<file path="config.mk">
export PLATFORM = asap7
export DESIGN_NAME = fwd_hazard_unit_flat
export DESIGN_NICKNAME = d
export VERILOG_FILES = /design/src/rtl/fwd_hazard_unit_pkg.sv /design/src/rtl/fwd_hazard_unit_if.sv /design/src/rtl/fwd_hazard_unit_match.sv /design/src/rtl/fwd_hazard_unit.sv /design/src/flat_wrapper.sv
export SDC_FILE = /design/constraint.sdc
export NUM_CORES = 1
export LEC_CHECK = 0
export BUFFER_PORTS_ARGS = -buffer_cell BUFx4_ASAP7_75t_R
export CORE_AREA = 3 3 8.3 13.6
export CORNER = BC
export DETAILED_ROUTE_END_ITERATION = 10
export DIE_AREA = 0 0 11.3 16.6
export GPL_TIMING_DRIVEN = 0
export SYNTH_ARGS = -nofsm -noshare
export SYNTH_HDL_FRONTEND = slang
export SYNTH_SLANG_ARGS = --single-unit
</file>
<file path="constraint.sdc">
# times in ps, capacitances in fF
create_clock -name Clk -period 430 [get_ports Clk]
set_clock_uncertainty 15 [all_clocks]
set_input_delay 86 -clock Clk [delete_from_list [all_inputs] [get_ports Clk]]
set_output_delay 86 -clock Clk [all_outputs]
set_load 2 [all_outputs]
</file>
<file path="src/rtl/fwd_hazard_unit_pkg.sv">
// Shared definitions for the forwarding/hazard unit: select-width helper,
// default pipe-entry layout and the register-file select code.
// Optional stats counters are enabled by defining FWD_STATS_EN.
`ifndef FWD_REG_ADDR_W
`define FWD_REG_ADDR_W 5
`endif
`ifndef FWD_NUM_SRC
`define FWD_NUM_SRC 2
`endif

package fwd_pkg;

  // fwd_sel code meaning "take the operand from the register file"
  localparam int SEL_RF = 0;

  // Width of one fwd_sel field: must encode 0..depth, never narrower than 1
  function automatic int fwd_sel_w(input int depth);
    return (depth < 1) ? 1 : $clog2(depth + 1);
  endfunction

  // Tracking-pipe entry for the default address width / source count
  typedef struct packed {
    logic                                         valid;
    logic                                         regwrite;
    logic                                         memread;
    logic [`FWD_REG_ADDR_W-1:0]                   rd;
    logic [`FWD_NUM_SRC-1:0][`FWD_REG_ADDR_W-1:0] src;
  } pipe_entry_t;

endpackage

</file>
<file path="src/rtl/fwd_hazard_unit_if.sv">
// ID-stage issue bus into the forwarding/hazard unit and its EX-side outputs.
// FWD_STATS_EN adds the stall/forward event counters to the bundle.
interface fwd_hazard_unit_if #(
  parameter int REG_ADDR_W = 5,
  parameter int NUM_SRC    = 2,
  parameter int FWD_DEPTH  = 2
);
  localparam int SEL_W = fwd_pkg::fwd_sel_w(FWD_DEPTH);

  logic                          issue_valid;
  logic [REG_ADDR_W-1:0]         issue_rd;
  logic                          issue_regwrite;
  logic                          issue_memread;
  logic [NUM_SRC*REG_ADDR_W-1:0] id_src;
  logic                          flush;
  logic [NUM_SRC*SEL_W-1:0]      fwd_sel;
  logic                          stall;
`ifdef FWD_STATS_EN
  logic [31:0]                   stall_cycles;
  logic [31:0]                   fwd_events;
`endif

  modport master (
    output issue_valid, issue_rd, issue_regwrite, issue_memread, id_src, flush,
    input  fwd_sel, stall
`ifdef FWD_STATS_EN
    , input stall_cycles, fwd_events
`endif
  );

  modport slave (
    input  issue_valid, issue_rd, issue_regwrite, issue_memread, id_src, flush,
    output fwd_sel, stall
`ifdef FWD_STATS_EN
    , output stall_cycles, fwd_events
`endif
  );

endinterface

</file>
<file path="src/rtl/fwd_hazard_unit_match.sv">
// fwd_match: nearest-producer priority search over a window of pipe entries.
// Element j of the window is reported as stage BASE+j; readiness compares
// that stage against LOAD_LAT so the same block serves both the EX forward
// decision (BASE=1 over pipe[1..]) and the ID stall decision (BASE=1 over
// pipe[0..], i.e. the stage the producer will occupy when the consumer is in EX).
module fwd_match
  import fwd_pkg::*;
#(
  parameter int AW       = 5,
  parameter int N        = 2,
  parameter int BASE     = 1,
  parameter int LOAD_LAT = 2,
  parameter int SW       = 2
) (
  input  logic [AW-1:0]        addr,
  input  logic [N-1:0]         wr,
  input  logic [N-1:0]         ld,
  input  logic [N-1:0][AW-1:0] rd,
  output logic                 found,
  output logic [SW-1:0]        stage,
  output logic                 ready
);

  // Walk oldest to youngest so the nearest matching producer wins last
  always_comb begin
    found = 1'b0;
    stage = SW'(SEL_RF);
    ready = 1'b0;
    for (int j = N - 1; j >= 0; j--) begin
      if (wr[j] && (rd[j] == addr) && (addr != '0)) begin
        found = 1'b1;
        stage = SW'(BASE + j);
        ready = !ld[j] || ((BASE + j) >= LOAD_LAT);
      end
    end
  end

endmodule

</file>
<file path="src/rtl/fwd_hazard_unit.sv">
// fwd_hazard_unit: tracks in-flight destinations from EX onward, picks the
// nearest ready forwarding stage per EX operand and raises stall on load-use.
// Defining FWD_STATS_EN adds saturating stall_cycles / fwd_events counters.
module fwd_hazard_unit
  import fwd_pkg::*;
#(
  parameter int REG_ADDR_W = `FWD_REG_ADDR_W,
  parameter int NUM_SRC    = `FWD_NUM_SRC,
  parameter int FWD_DEPTH  = 2,
  parameter int LOAD_LAT   = 2
) (
  input  logic         Clk,
  input  logic         Reset,
  fwd_hazard_unit_if.slave bus
);
  localparam int SEL_W = fwd_sel_w(FWD_DEPTH);

  typedef struct packed {
    logic                               valid;
    logic                               regwrite;
    logic                               memread;
    logic [REG_ADDR_W-1:0]              rd;
    logic [NUM_SRC-1:0][REG_ADDR_W-1:0] src;
  } entry_t;

  entry_t pipe [0:FWD_DEPTH];
  entry_t issue_entry;
  logic   stall;

  logic [FWD_DEPTH-1:0]                 wr_f, ld_f, wr_s, ld_s;
  logic [FWD_DEPTH-1:0][REG_ADDR_W-1:0] rd_f, rd_s;
  logic [NUM_SRC-1:0]                   f_found, f_ready, s_found, s_ready, stall_src;
  logic [NUM_SRC-1:0][SEL_W-1:0]        f_stage, s_stage, sel;

  // Entry entering EX: flush or stall turns it into a bubble
  always_comb begin
    issue_entry          = '0;
    issue_entry.valid    = bus.issue_valid & ~stall & ~bus.flush;
    issue_entry.regwrite = bus.issue_regwrite;
    issue_entry.memread  = bus.issue_memread;
    issue_entry.rd       = bus.issue_rd;
    issue_entry.src      = bus.id_src;
  end

  // Tracking pipe shifts every cycle; reset clears all entries
  always_ff @(posedge Clk) begin
    if (!Reset) begin
      for (int k = 0; k <= FWD_DEPTH; k++) pipe[k] <= '0;
    end else begin
      pipe[0] <= issue_entry;
      for (int k = 1; k <= FWD_DEPTH; k++) pipe[k] <= pipe[k-1];
    end
  end

  // Producer windows: pipe[1..D] for EX forwarding, pipe[0..D-1] for ID hazards
  always_comb begin
    wr_f = '0; ld_f = '0; rd_f = '0;
    wr_s = '0; ld_s = '0; rd_s = '0;
    for (int j = 0; j < FWD_DEPTH; j++) begin
      wr_f[j] = pipe[j+1].valid & pipe[j+1].regwrite;
      ld_f[j] = pipe[j+1].memread;
      rd_f[j] = pipe[j+1].rd;
      wr_s[j] = pipe[j].valid & pipe[j].regwrite;
      ld_s[j] = pipe[j].memread;
      rd_s[j] = pipe[j].rd;
    end
  end

  for (genvar i = 0; i < NUM_SRC; i++) begin : g_src
    logic [REG_ADDR_W-1:0] id_addr;
    assign id_addr = bus.id_src[i*REG_ADDR_W +: REG_ADDR_W];

    fwd_match #(
      .AW(REG_ADDR_W), .N(FWD_DEPTH), .BASE(1), .LOAD_LAT(LOAD_LAT), .SW(SEL_W)
    ) u_fwd (
      .addr (pipe[0].src[i]),
      .wr   (wr_f),
      .ld   (ld_f),
      .rd   (rd_f),
      .found(f_found[i]),
      .stage(f_stage[i]),
      .ready(f_ready[i])
    );

    fwd_match #(
      .AW(REG_ADDR_W), .N(FWD_DEPTH), .BASE(1), .LOAD_LAT(LOAD_LAT), .SW(SEL_W)
    ) u_haz (
      .addr (id_addr),
      .wr   (wr_s),
      .ld   (ld_s),
      .rd   (rd_s),
      .found(s_found[i]),
      .stage(s_stage[i]),
      .ready(s_ready[i])
    );

    // A nearest producer that is not yet ready falls back to the register file
    assign sel[i]       = (pipe[0].valid && f_found[i] && f_ready[i]) ? f_stage[i]
                                                                      : SEL_W'(SEL_RF);
    assign stall_src[i] = s_found[i] & ~s_ready[i];
  end

  assign stall       = |stall_src;
  assign bus.stall   = stall;
  assign bus.fwd_sel = sel;

`ifdef FWD_STATS_EN
  logic [31:0] stall_cycles, fwd_events, nz;
  logic [32:0] fwd_sum;

  // Number of operands actually forwarded this cycle
  always_comb begin
    nz = '0;
    for (int i = 0; i < NUM_SRC; i++) nz = nz + 32'(sel[i] != '0);
  end

  assign fwd_sum = {1'b0, fwd_events} + {1'b0, nz};

  // Saturating event counters
  always_ff @(posedge Clk) begin
    if (!Reset) begin
      stall_cycles <= '0;
      fwd_events   <= '0;
    end else begin
      if (stall && (stall_cycles != '1)) stall_cycles <= stall_cycles + 32'd1;
      fwd_events <= fwd_sum[32] ? '1 : fwd_sum[31:0];
    end
  end

  assign bus.stall_cycles = stall_cycles;
  assign bus.fwd_events   = fwd_events;
`endif

endmodule

</file>
<file path="src/flat_wrapper.sv">
// flat-port wrapper written by rule: the top's interface ports become plain ports
module fwd_hazard_unit_flat import fwd_pkg::*;
#(
  parameter int REG_ADDR_W = `FWD_REG_ADDR_W,
  parameter int NUM_SRC    = `FWD_NUM_SRC,
  parameter int FWD_DEPTH  = 2,
  parameter int LOAD_LAT   = 2
)
  (Clk, Reset, bus_issue_valid, bus_issue_rd, bus_issue_regwrite, bus_issue_memread, bus_id_src, bus_flush, bus_fwd_sel, bus_stall);
  fwd_hazard_unit_if #(.REG_ADDR_W(REG_ADDR_W), .NUM_SRC(NUM_SRC), .FWD_DEPTH(FWD_DEPTH)) bus_i ();
  input  logic Clk;
  input  logic Reset;
  input wire logic [$bits(bus_i.issue_valid)-1:0] bus_issue_valid;
  input wire logic [$bits(bus_i.issue_rd)-1:0] bus_issue_rd;
  input wire logic [$bits(bus_i.issue_regwrite)-1:0] bus_issue_regwrite;
  input wire logic [$bits(bus_i.issue_memread)-1:0] bus_issue_memread;
  input wire logic [$bits(bus_i.id_src)-1:0] bus_id_src;
  input wire logic [$bits(bus_i.flush)-1:0] bus_flush;
  output wire logic [$bits(bus_i.fwd_sel)-1:0] bus_fwd_sel;
  output wire logic [$bits(bus_i.stall)-1:0] bus_stall;
  assign bus_i.issue_valid = bus_issue_valid;
  assign bus_i.issue_rd = bus_issue_rd;
  assign bus_i.issue_regwrite = bus_issue_regwrite;
  assign bus_i.issue_memread = bus_issue_memread;
  assign bus_i.id_src = bus_id_src;
  assign bus_i.flush = bus_flush;
  assign bus_fwd_sel = bus_i.fwd_sel;
  assign bus_stall = bus_i.stall;
  fwd_hazard_unit #(.REG_ADDR_W(REG_ADDR_W), .NUM_SRC(NUM_SRC), .FWD_DEPTH(FWD_DEPTH), .LOAD_LAT(LOAD_LAT)) u_core (.Clk(Clk), .Reset(Reset), .bus(bus_i));
endmodule
</file>
Word level (Yosys, flattened, before mapping)
Memories as Yosys holds them, arrays and structs flattened.
Cells that the tools add are included.
{"block": "classes", "eq_ne": 8, "muxes": 23, "bitwise": 14, "reduce_logical": 27}
{"op": "18-bit two-way mux", "n": 3}
{"op": "5-bit equality test", "n": 8}
{"op": "1-bit logical AND", "n": 20}
{"op": "5-bit nonzero test", "n": 4}
{"op": "1-bit two-way mux", "n": 14}
{"op": "2-bit two-way mux", "n": 6}
{"op": "1-bit AND", "n": 7}
{"op": "1-bit NOT", "n": 4}
{"op": "1-bit OR", "n": 3}
{"op": "1-bit logical NOT", "n": 2}
{"op": "2-bit OR reduction", "n": 1}
{"block": "word_totals", "ff_bits": 0, "ram_bits": 54, "inputBits": 21, "n_memories": 1}
{"memory": "u_core.pipe", "words": 3, "width": 18, "rd": 3, "rd_clocked_by_memory_dff": 0, "wr": 3, "line_no": "fwd_hazard_unit.sv:26", "source": "entry_t pipe [0:FWD_DEPTH];"}

Logic depth before layout (Yosys ltp)
Gate-level depths: netlist of run 1.
{"block": "depth", "depth_word": 12, "mapped_depth": 4, "depth_no_buf": 4}

Hierarchy
Synthesis of run 1 repeated with hierarchy kept, for this count alone.
{"block": "unflattened", "cells_unflattened": 210, "area_unflattened_um2": 28.241}
{"module": "fwd_hazard_unit", "instances": 1, "cells_per_inst": 114, "area_per_inst_um2": 15.936, "seq_area_each_um2": 9.914}
{"module": "fwd_match", "instances": 4, "cells_per_inst": 24, "area_per_inst_um2": 3.076, "seq_area_each_um2": 0.000}

Worst setup path before layout of run 1
No wires, ideal clock.
{"block": "synth_path", "path_type": "input port to output port", "startpoint": "input port bus_id_src[4]", "endpoint": "output port bus_stall", "t_arrival_ps": 177.6, "t_required_ps": 329.0, "path_slack_ps": 151.4, "cell_stages": 4, "n_path_buf": 0, "path_cell_list": "AND2x2 OR5x1 OR5x1 NAND2x1"}
{"block": "synth_between", "elab_chain_len": 8, "elab_cells_between_ends": 13, "cone_classes": "2 x eq/ne; 3 x mux; 2 x bitwise; 6 x reduce/logical"}
{"item": "start: declaration", "line_no": "flat_wrapper.sv:17", "source": "input wire logic [$bits(bus_i.id_src)-1:0] bus_id_src;"}
{"item": "5-bit equality test", "line_no": "fwd_hazard_unit_match.sv:30", "source": "if (wr[j] && (rd[j] == addr) && (addr != '0)) begin"}
{"item": "1-bit logical AND (2 in series)", "line_no": "fwd_hazard_unit_match.sv:30"}
{"item": "1-bit two-way mux (2 in series)", "line_no": "fwd_hazard_unit_match.sv:30"}
{"item": "1-bit NOT", "line_no": "fwd_hazard_unit.sv:100", "source": "assign stall_src[i] = s_found[i] & ~s_ready[i];"}
{"item": "1-bit AND *", "line_no": "fwd_hazard_unit.sv:100"}
{"item": "2-bit OR reduction *", "line_no": "fwd_hazard_unit.sv:103", "source": "assign stall = |stall_src;"}
{"item": "end: declaration", "line_no": "flat_wrapper.sv:20", "source": "output wire logic [$bits(bus_i.stall)-1:0] bus_stall;"}
Every way passes the cells marked *; elsewhere a longest branch is shown, timed or not.

Worst setup path after layout of run 1
{"block": "layout_path", "startpoint": "input port bus_id_src[1]", "endpoint": "output port bus_stall"}
The elaborated chain is that of the path after synthesis.

==> results of run 1 <==
area by class of cell:
type | instances | area, µm²
fillers | 290 | 27.6
multi-input cells | 88 | 10.2
flip-flops and latches | 33 | 9.62
repair buffers | 25 | 2.55
well taps | 76 | 2.22
inverters | 18 | 0.787
clock buffers | 7 | 0.554
plain buffers | 3 | 0.219
metrics by stage:
stage,cell area [µm²],total power [µW],worst slack [ps]
after floorplan,20.8,152,151
after global placement,25.6,162,104
after detailed placement,25.6,163,103
after CTS,26.1,221,103
after global routing,26.1,226,101
final,26.1,219,104
per-layer routing:
metal  GRT usage  up-vias  wire length [µm]
M5        0.0160        0                21
M2        0.0313      582                89
M3        0.0627       35               225
M6             0        0                 0
M7             0        -                 0
M1             -      514                 -
M4        0.0263       15                61
worst max-delay path: stages:
cell and delay, ps:
BUFx4 18, XNOR2x1 14, OR5x1 35, OR5x1 40, NAND2x1 10, BUFx4 19
worst paths after layout:
check	depth (start not counted)	end	from	slack [ps]
setup / recovery	6	bus_stall	bus_id_src[1]	104
hold / removal	2	u_core.pipe[0][52]	u_core.pipe[0][34]	32
setup reg to reg	4	u_core.pipe[0][17]	u_core.pipe[0][14]	241
hold reg to reg	2	u_core.pipe[0][52]	u_core.pipe[0][34]	32
Yosys cell counts:
cell type and instances:
OR3x1 1, XNOR2x2 17, BUFx2 3, XNOR2x1 1, OR4x1 4, INVx1 18, AOI21x1 2, NOR2x1 3
OR5x1 6, AND3x1 2, AND2x2 34, XOR2x2 10, AND5x1 3, AND4x1 4, NAND2x1 1, DFFHQNx1 33
power by group through the flow:
stage | clock network, µW | registers, µW | logic (µW)
6_report | 61.0 | 124 | 34.0
5_1_grt | 65.5 | 125 | 35.4
4_1_cts | 62.0 | 124 | 34.1
3_5_place_dp | 0 | 129 | 34.0
3_3_place_gp | 0 | 129 | 33.6
2_1_floorplan | 0 | 128 | 24.6
logic make-up after synthesis:
logic type / after synthesis / synth area share
xor+xnor: 28 / 0.216
compound gates: 2 / 0.0112
simple gates: 58 / 0.262
flops: 33 / 0.462
buf+inv: 21 / 0.0483
layout by cell type, fill, tap and decap left out, types with 4 or more instances in the layout:
| cell | n |
|---|---|
| DFFHQNx1 | 33 |
| AND4x1 | 4 |
| AND2x2 | 34 |
| OR4x1 | 4 |
| XOR2x2 | 10 |
| INVx1 | 18 |
| BUFx2 | 9 |
| OR5x1 | 6 |
| XNOR2x2 | 17 |
| BUFx4 | 25 |
==> results.yml, run 1 <==
setup_path:
  cp.arrival_ps: 225
  cp-end-kind: "output pin"
  crit_type: "in -> out"
  startpoint_type: "input pin"
  cp.required_ps: 329
  worstPathMaxFanout: 3
final_layout:
  syn_to_final_growth_pct: 25.6
  drive_above_1_share: 0.552
  num-nets-final: 195
  largest-register: "u_core.pipe"
  largest_reg_flops: 33
  reg_top3: "u_core.pipe (33)"
  final_util: 0.486
  num_antenna_cells: 0
  final_cells: 250
sta:
  finalHoldViolCount: 0
  whs_ps: 31.5
  worst_pin_slew_ps: 38.9
  finalCriticalPeriod_ps: 326
  rsz0062_at_grt: "false"
  fin_tns_setup_ps: 0
  fmax_mhz: 3070
  post-route-period-util: 0.758
  slew_violations: 0
  final-setup-viol-count: 0
  worst_slew_margin_rel: 0.878
global_route:
  grtUsageTotal: 0.0279
  grt_start_max_net_pins: 11
  grt_overflow: 0
  grt_pass1_vias: 1298
  grt_first_pass_wirelength_um: 625
synth:
  syn_nets: 163
  yosys_warnings: 2
  yosysTopAreaCell: "DFFHQNx1"
  ys_types: 16
  synthCells: 142
  ys_seq_area_frac: 0.462
  synth_area_per_cell_um2: 0.147
  synth.area.top_cells: "DFFHQNx1 46%, AND2x2 14%, XNOR2x2 13%"
  ys_seq_elements: 33
  syn_area_um2: 20.8
  yosysTopAreaCellShare: 0.462
route:
  wirelength_um: 398
  num_vias: 1146
  drt_iter0_markers: 18
  firstDrtPassIters: 4
  drc_errors: 0
  wl_per_cell_um: 1.59
  antenna_left: 0
  avgViaCountPerCell: 4.58
floorplan:
  die_area_um2: 188
  dieHeight_um: 16.6
  die_w_um: 11.3
  io_pins: 26
  start_util: 0.387
  rows: 38
  coreArea_um2: 53.7
clocking:
  clock-sinks: 33
  cts_setup_buffers: 0
  path_clk_slew_ps: 21
  cts_resized: 0
  root_buffer: "BUFx2"
  clockBufferDepth: 2
  tritoncts: "done"
  htreeDepth: 2
  cts_hold_buf: 0
  cts_inserted_buffers: 5
  clk_latency_ps: 37
placement:
  gp_congestion: 0.484
  dpl.cell_count: 243
  place.port_buffers: 25
  dp.final_hpwl_um: 357
pwr:
  swShare: 0.237
  seqPwrFrac: 0.567
  power.internal_uw: 167
  powerDensity_mw_per_mm2: 8390
  p_leak_uw: 0.0166
  power_switching_uw: 52.1
  peakVddDrop_mv: 2.53
  p_clk_frac: 0.278
  p_comb_frac: 0.155
min_path:
  hp-class: "reg -> reg"
outcome:
  status: "completed"
flow_run:
  cap_violations: 0
Power figures use the tool's default switching activity.
==> run 2: changes to the inputs <==
==> constraint.sdc (replaced) <==
# times in ps, capacitances in fF
create_clock -name Clk -period 260 [get_ports Clk]
set_clock_uncertainty 15 [all_clocks]
set_input_delay 52 -clock Clk [delete_from_list [all_inputs] [get_ports Clk]]
set_output_delay 52 -clock Clk [all_outputs]
set_load 2 [all_outputs]
==> results.yml, run 2 (synthesis gave the netlist of run 1 again) <==
sta:
  finalHoldViolCount: 0
  rsz0062_at_grt: "true"
  fmax_mhz: 3750
  setup_ws_ps: -6.93
  finalCriticalPeriod_ps: 267
  slew_violations: 0
  post-route-period-util: 1.03
  worst_slew_margin_rel: 0.898
  worst_pin_slew_ps: 32.5
  final-setup-viol-count: 3
setup_path:
  cp-end-kind: "output pin"
  cp.arrival_ps: 200
  startpoint_type: "flip-flop"
  path_cells: "BUFx3 -> XNOR2x2 -> OR3x1 -> OR4x1 -> NAND2x1 -> BUFx4f"
  slowest_delay_ps: 46
  critPathTopFamily: "simple AND/OR/NAND/NOR gates"
  crit_buf_inv: 2
  crit_type: "reg -> out"
  cp.required_ps: 193
  worstPathMaxFanout: 2
  worst_path_max_delay_cell: "DFFHQNx1"
placement:
  gp_congestion: 0.484
  place.port_buffers: 25
  dp.final_hpwl_um: 357
floorplan:
  io_pins: 26
  die_w_um: 11.3
  coreArea_um2: 53.7
  die_area_um2: 188
  dieHeight_um: 16.6
  start_util: 0.387
  rows: 38
global_route:
  grt_start_max_net_pins: 11
  grt_overflow: 0
  grt_pass1_vias: 1327
  grtUsageTotal: 0.0284
  grt_first_pass_wirelength_um: 638
route:
  wl_per_cell_um: 1.58
  antenna_left: 0
  drt_iter0_markers: 28
  avgViaCountPerCell: 4.54
  firstDrtPassIters: 4
  drc_errors: 0
  wirelength_um: 405
  num_vias: 1167
pwr:
  seqPwrFrac: 0.561
  power.internal_uw: 279
  p_leak_uw: 0.0175
  power_switching_uw: 86.4
  peakVddDrop_mv: 4.14
  powerDensity_mw_per_mm2: 13600
  p_clk_frac: 0.275
  swShare: 0.236
  power_uw: 365
  p_comb_frac: 0.164
final_layout:
  drive_above_1_share: 0.575
  largest_reg_flops: 33
  reg_top3: "u_core.pipe (33)"
  num_antenna_cells: 0
  final_util: 0.499
  final_cell_mix: "34 x AND2x2, 32 x DFFHQNx1, 20 x BUFx4, 18 x INVx1, 17 x XNOR2x2"
  syn_to_final_growth_pct: 28.9
  layout_commonest_cell: "AND2x2"
  num-nets-final: 202
  fillers: 290
  largest-register: "u_core.pipe"
clocking:
  htreeDepth: 2
  cts_inserted_buffers: 5
  tritoncts: "done"
  clock-sinks: 33
  clk_latency_ps: 37
  clockBufferDepth: 2
  path_clk_slew_ps: 22
  cts_hold_buf: 0
  root_buffer: "BUFx2"
outcome:
  status: "finished with violations"
  violations: "setup timing"
min_path:
  hp-class: "in -> reg"
flow_run:
  cap_violations: 0
-- run 2: cell count changes in the layout (fill, tap and decap cells not counted) --
cell / before / now
DFFHQNx2: 0 / 1
BUFx3: 0 / 7
DFFHQNx1: 33 / 32
BUFx4: 25 / 20
BUFx4f: 1 / 6
-- run 2: power groups by stage --
stage	combinational (µW)	clock (µW)	sequential, µW
finish	59.9	100	205
global route	62.4	108	205
CTS	59.8	103	205
detailed placement	56.2	0	213
global placement	55.6	0	213
floorplan	40.7	0	211
-- run 2: worst paths after layout --
check                                         from            endpoint  slack [ps]  cells past startpoint
worst max-delay path            u_core.pipe[0][11]           bus_stall          -7                      6
worst min-delay path             bus_issue_memread  u_core.pipe[0][15]          15                      2
worst max register to register  u_core.pipe[0][14]  u_core.pipe[0][17]          90                      5
worst min register to register  u_core.pipe[0][35]  u_core.pipe[0][53]          32                      2
-- run 2: cell type report --
class	instances	area, µm²	area share
plain buffers	3	0.219	0.00815
repair buffers	32	3.24	0.121
inverters	18	0.787	0.0293
flip-flops and latches	33	9.64	0.359
clock buffers	7	0.554	0.0206
well taps	76	2.22	0.0826
multi-input cells	88	10.2	0.380
-- run 2: stage by stage --
stage,worst slack [ps],setup TNS [ps],cell area (µm²),hold slack [ps],instances
2_1_floorplan,46.7,0,20.8,29.8,142
3_3_place_gp,1.89,0,25.6,30.8,243
3_5_place_dp,1.07,0,25.6,31.4,243
4_1_cts,-9.73,-21.7,26.8,13.7,256
5_1_grt,-13.1,-48.8,26.8,12.0,257
6_report,-6.93,-13.5,26.8,14.5,257
-- run 2: layer usage --
layer	global-route usage	wire length [µm]	vias to the layer above
M7	0	0	-
M6	0	0	0
M5	0.0160	21	0
M4	0.0263	60	16
M3	0.0643	231	35
M2	0.0322	92	589
M1	-	-	527
-- run 2: worst reg2reg max path: cells and delay by family (launching register included) --
kind / cells / stage delay (ps)
simple gates: 4 / 94
buf+inv: 1 / 19
flops: 1 / 44
-- run 2: timing repair --
action                                  4_1_cts  5_1_grt
gates cloned                                  0        0
gates resized for setup                       6        0
pin swaps                                    16        6
setup buffers                                 6        1
endpoints found under the setup margin        5        5
==> run 3: changes to the inputs <==
--- a/config.mk
+++ b/config.mk
@@ -5,11 +5,12 @@
 export SDC_FILE = /design/constraint.sdc
 export NUM_CORES = 1
 export LEC_CHECK = 0
+export ABC_AREA = 1
 export BUFFER_PORTS_ARGS = -buffer_cell BUFx4_ASAP7_75t_R
-export CORE_AREA = 3 3 8.3 13.6
+export CORE_AREA = 3 3 8.5 14
 export CORNER = BC
 export DETAILED_ROUTE_END_ITERATION = 10
-export DIE_AREA = 0 0 11.3 16.6
+export DIE_AREA = 0 0 11.5 17
 export GPL_TIMING_DRIVEN = 0
 export SYNTH_ARGS = -nofsm -noshare
 export SYNTH_HDL_FRONTEND = slang
==> results.yml, run 3 <==
route:
  wirelength_um: 395
  wl_per_cell_um: 1.43
  avgViaCountPerCell: 4.54
  drt_iter0_markers: 5
  antenna_left: 0
  drc_errors: 0
  firstDrtPassIters: 3
  num_vias: 1252
synth:
  syn_area_um2: 22.8
  yosysTopAreaCellShare: 0.423
  synth.area.top_cells: "DFFHQNx1 42%, NOR2x1 11%, AND2x2 7.7%"
  synth_area_per_cell_um2: 0.146
  ys_types: 26
  yosys_warnings: 2
  yosysTopAreaCell: "DFFHQNx1"
  ys_top_cells_by_count: "33 x DFFHQNx1, 29 x NOR2x1, 20 x AND2x2"
  yosysMostFrequentCell: "DFFHQNx1"
  ys_seq_area_frac: 0.423
  async_flop_share: 0
  ys_seq_elements: 33
  synth_ff_type: "DFFHQNx1"
  synthCells: 156
  syn_nets: 177
final_layout:
  stdcell_area_um2: 29.4
  drive_above_1_share: 0.500
  reg_top3: "u_core.pipe (33)"
  fillers: 315
  num_antenna_cells: 0
  syn_to_final_growth_pct: 29.1
  largest-register: "u_core.pipe"
  num-nets-final: 218
  layout_commonest_cell: "NOR2x1"
  final_cell_mix: "29 x NOR2x1, 27 x DFFHQNx1, 22 x BUFx4, 20 x AND2x2, 12 x BUFx3"
  largest_reg_flops: 33
  seqCellArea_um2: 9.71
  multiInputGateArea_um2: 12.5
pwr:
  peakVddDrop_mv: 6.65
  p_leak_uw: 0.0188
  powerDensity_mw_per_mm2: 14200
placement:
  gp_congestion: 0.479
  place.port_buffers: 24
  dp.final_hpwl_um: 357
  placed_area_um2: 27.5
outcome:
  status: "completed"
sta:
  finalCriticalPeriod_ps: 253
  worst_slew_margin_rel: 0.884
  fmax_mhz: 3950
  worst_pin_slew_ps: 37.2
  rsz0062_at_grt: "false"
  slew_violations: 0
  final-setup-viol-count: 0
  post-route-period-util: 0.975
  finalHoldViolCount: 0
  fin_tns_setup_ps: 0
clocking:
  root_buffer: "BUFx2"
  cts_inserted_buffers: 5
  clock-sinks: 33
  cts_hold_buf: 0
  clockBufferDepth: 2
  clk_latency_ps: 37
  htreeDepth: 2
  path_clk_slew_ps: 22
  tritoncts: "done"
floorplan:
  io_pins: 26
  start_util: 0.396
  dieHeight_um: 17
  rows: 39
  die_w_um: 11.5
  coreArea_um2: 57.4
  die_area_um2: 196
setup_path:
  crit_type: "reg -> out"
  cp.required_ps: 193
  worstPathMaxFanout: 4
  worst-r2r-setup-slack_ps: 94
  rr_worst_depth: 6
  cp.arrival_ps: 186
  startpoint_type: "flip-flop"
  cp-end-kind: "output pin"
flow_run:
  cap_violations: 0
min_path:
  hp-class: "in -> reg"
  hold_path_depth: 2
global_route:
  grt_pass1_vias: 1354
  grtUsageTotal: 0.0263
  grt_first_pass_wirelength_um: 628
  grt_overflow: 0
  grt_start_max_net_pins: 11
==> run 3: changes by cell type after synthesis, sizes merged, moves of 2 or more <==
cell	previous run	this run
AND2	34	23
AND5	3	0
INV	18	9
NAND2	1	10
NAND3	0	4
NOR2	3	30
NOR3	0	2
OAI21	0	5
OR4	4	2
OR5	6	0
XNOR2	18	10
XOR2	10	12
==> run 3: report_power, final <==
part	leakage (µW)	internal [µW]	switching (µW)
registers	0.00557	197	9.53
logic	0.0125	40.0	24.8
clock network	0.000718	82.4	62.4
==> run 3: logic make-up after synthesis <==
| family | synth area share |
|---|---|
| compound gates | 0.0532 |
| xor+xnor | 0.157 |
| buf+inv | 0.0301 |
| flops | 0.423 |
| simple gates | 0.337 |
==> run 3: cell type report <==
class	instances	area share
Timing Repair Buffer	34	0.114
Sequential cell	33	0.331
Clock buffer	8	0.0308
Tap cell	78	0.0774
Multi-Input combinational cell	111	0.424
Buffer	3	0.00844
Inverter	9	0.0149
==> run 3: worst paths after layout <==
| check | from | endpoint |
|---|---|---|
| worst max-delay path | u_core.pipe[0][11] | bus_stall |
| worst min-delay path | bus_issue_memread | u_core.pipe[0][15] |
| worst max register to register | u_core.pipe[0][11] | u_core.pipe[0][17] |
| worst min register to register | u_core.pipe[0][15] | u_core.pipe[0][33] |
==> run 3: repair_timing <==
item | 4_1_cts | 5_1_grt
setup buffers | 1 | 9
gates resized for setup | 4 | 4
endpoints found under the hold margin | 0 | 0
endpoints found under the setup margin | 1 | 5
cloned | 0 | 0
pin swaps | 0 | 12
==> run 3: per-stage QoR <==
step / hold WS (ps) / worst slack [ps] / power [µW] / cells / utilization
5_1_grt: 12.1 / 0.561 / 428 / 276 / 0.512
2_1_floorplan: 20.8 / 65.7 / 257 / 156 / -
3_3_place_gp: 21.8 / 28.3 / 273 / 258 / 0.479
4_1_cts: 14.4 / 1.50 / 416 / 267 / 0.497
6_report: 15.2 / 6.55 / 416 / 276 / 0.512
3_5_place_dp: 21.8 / 25.6 / 274 / 258 / 0.479
==> run 3: critical path, stage by stage, from the launching register on <==
cell	delay (ps)
DFFHQNx2	53
XOR2x1	22
AND3x1	18
NAND3x1	15
NAND2x1	11
AND2x4	17
BUFx4f	12
==> run 3: per-layer routing <==
layer / track usage / vias to the layer above / wire length [µm]
M2: 0.0310 / 630 / 89
M1: - / 566 / -
M5: 0.0161 / 0 / 32
M3: 0.0608 / 38 / 223
M7: 0 / - / 0
M4: 0.0211 / 18 / 50
M6: 0 / 0 / 0
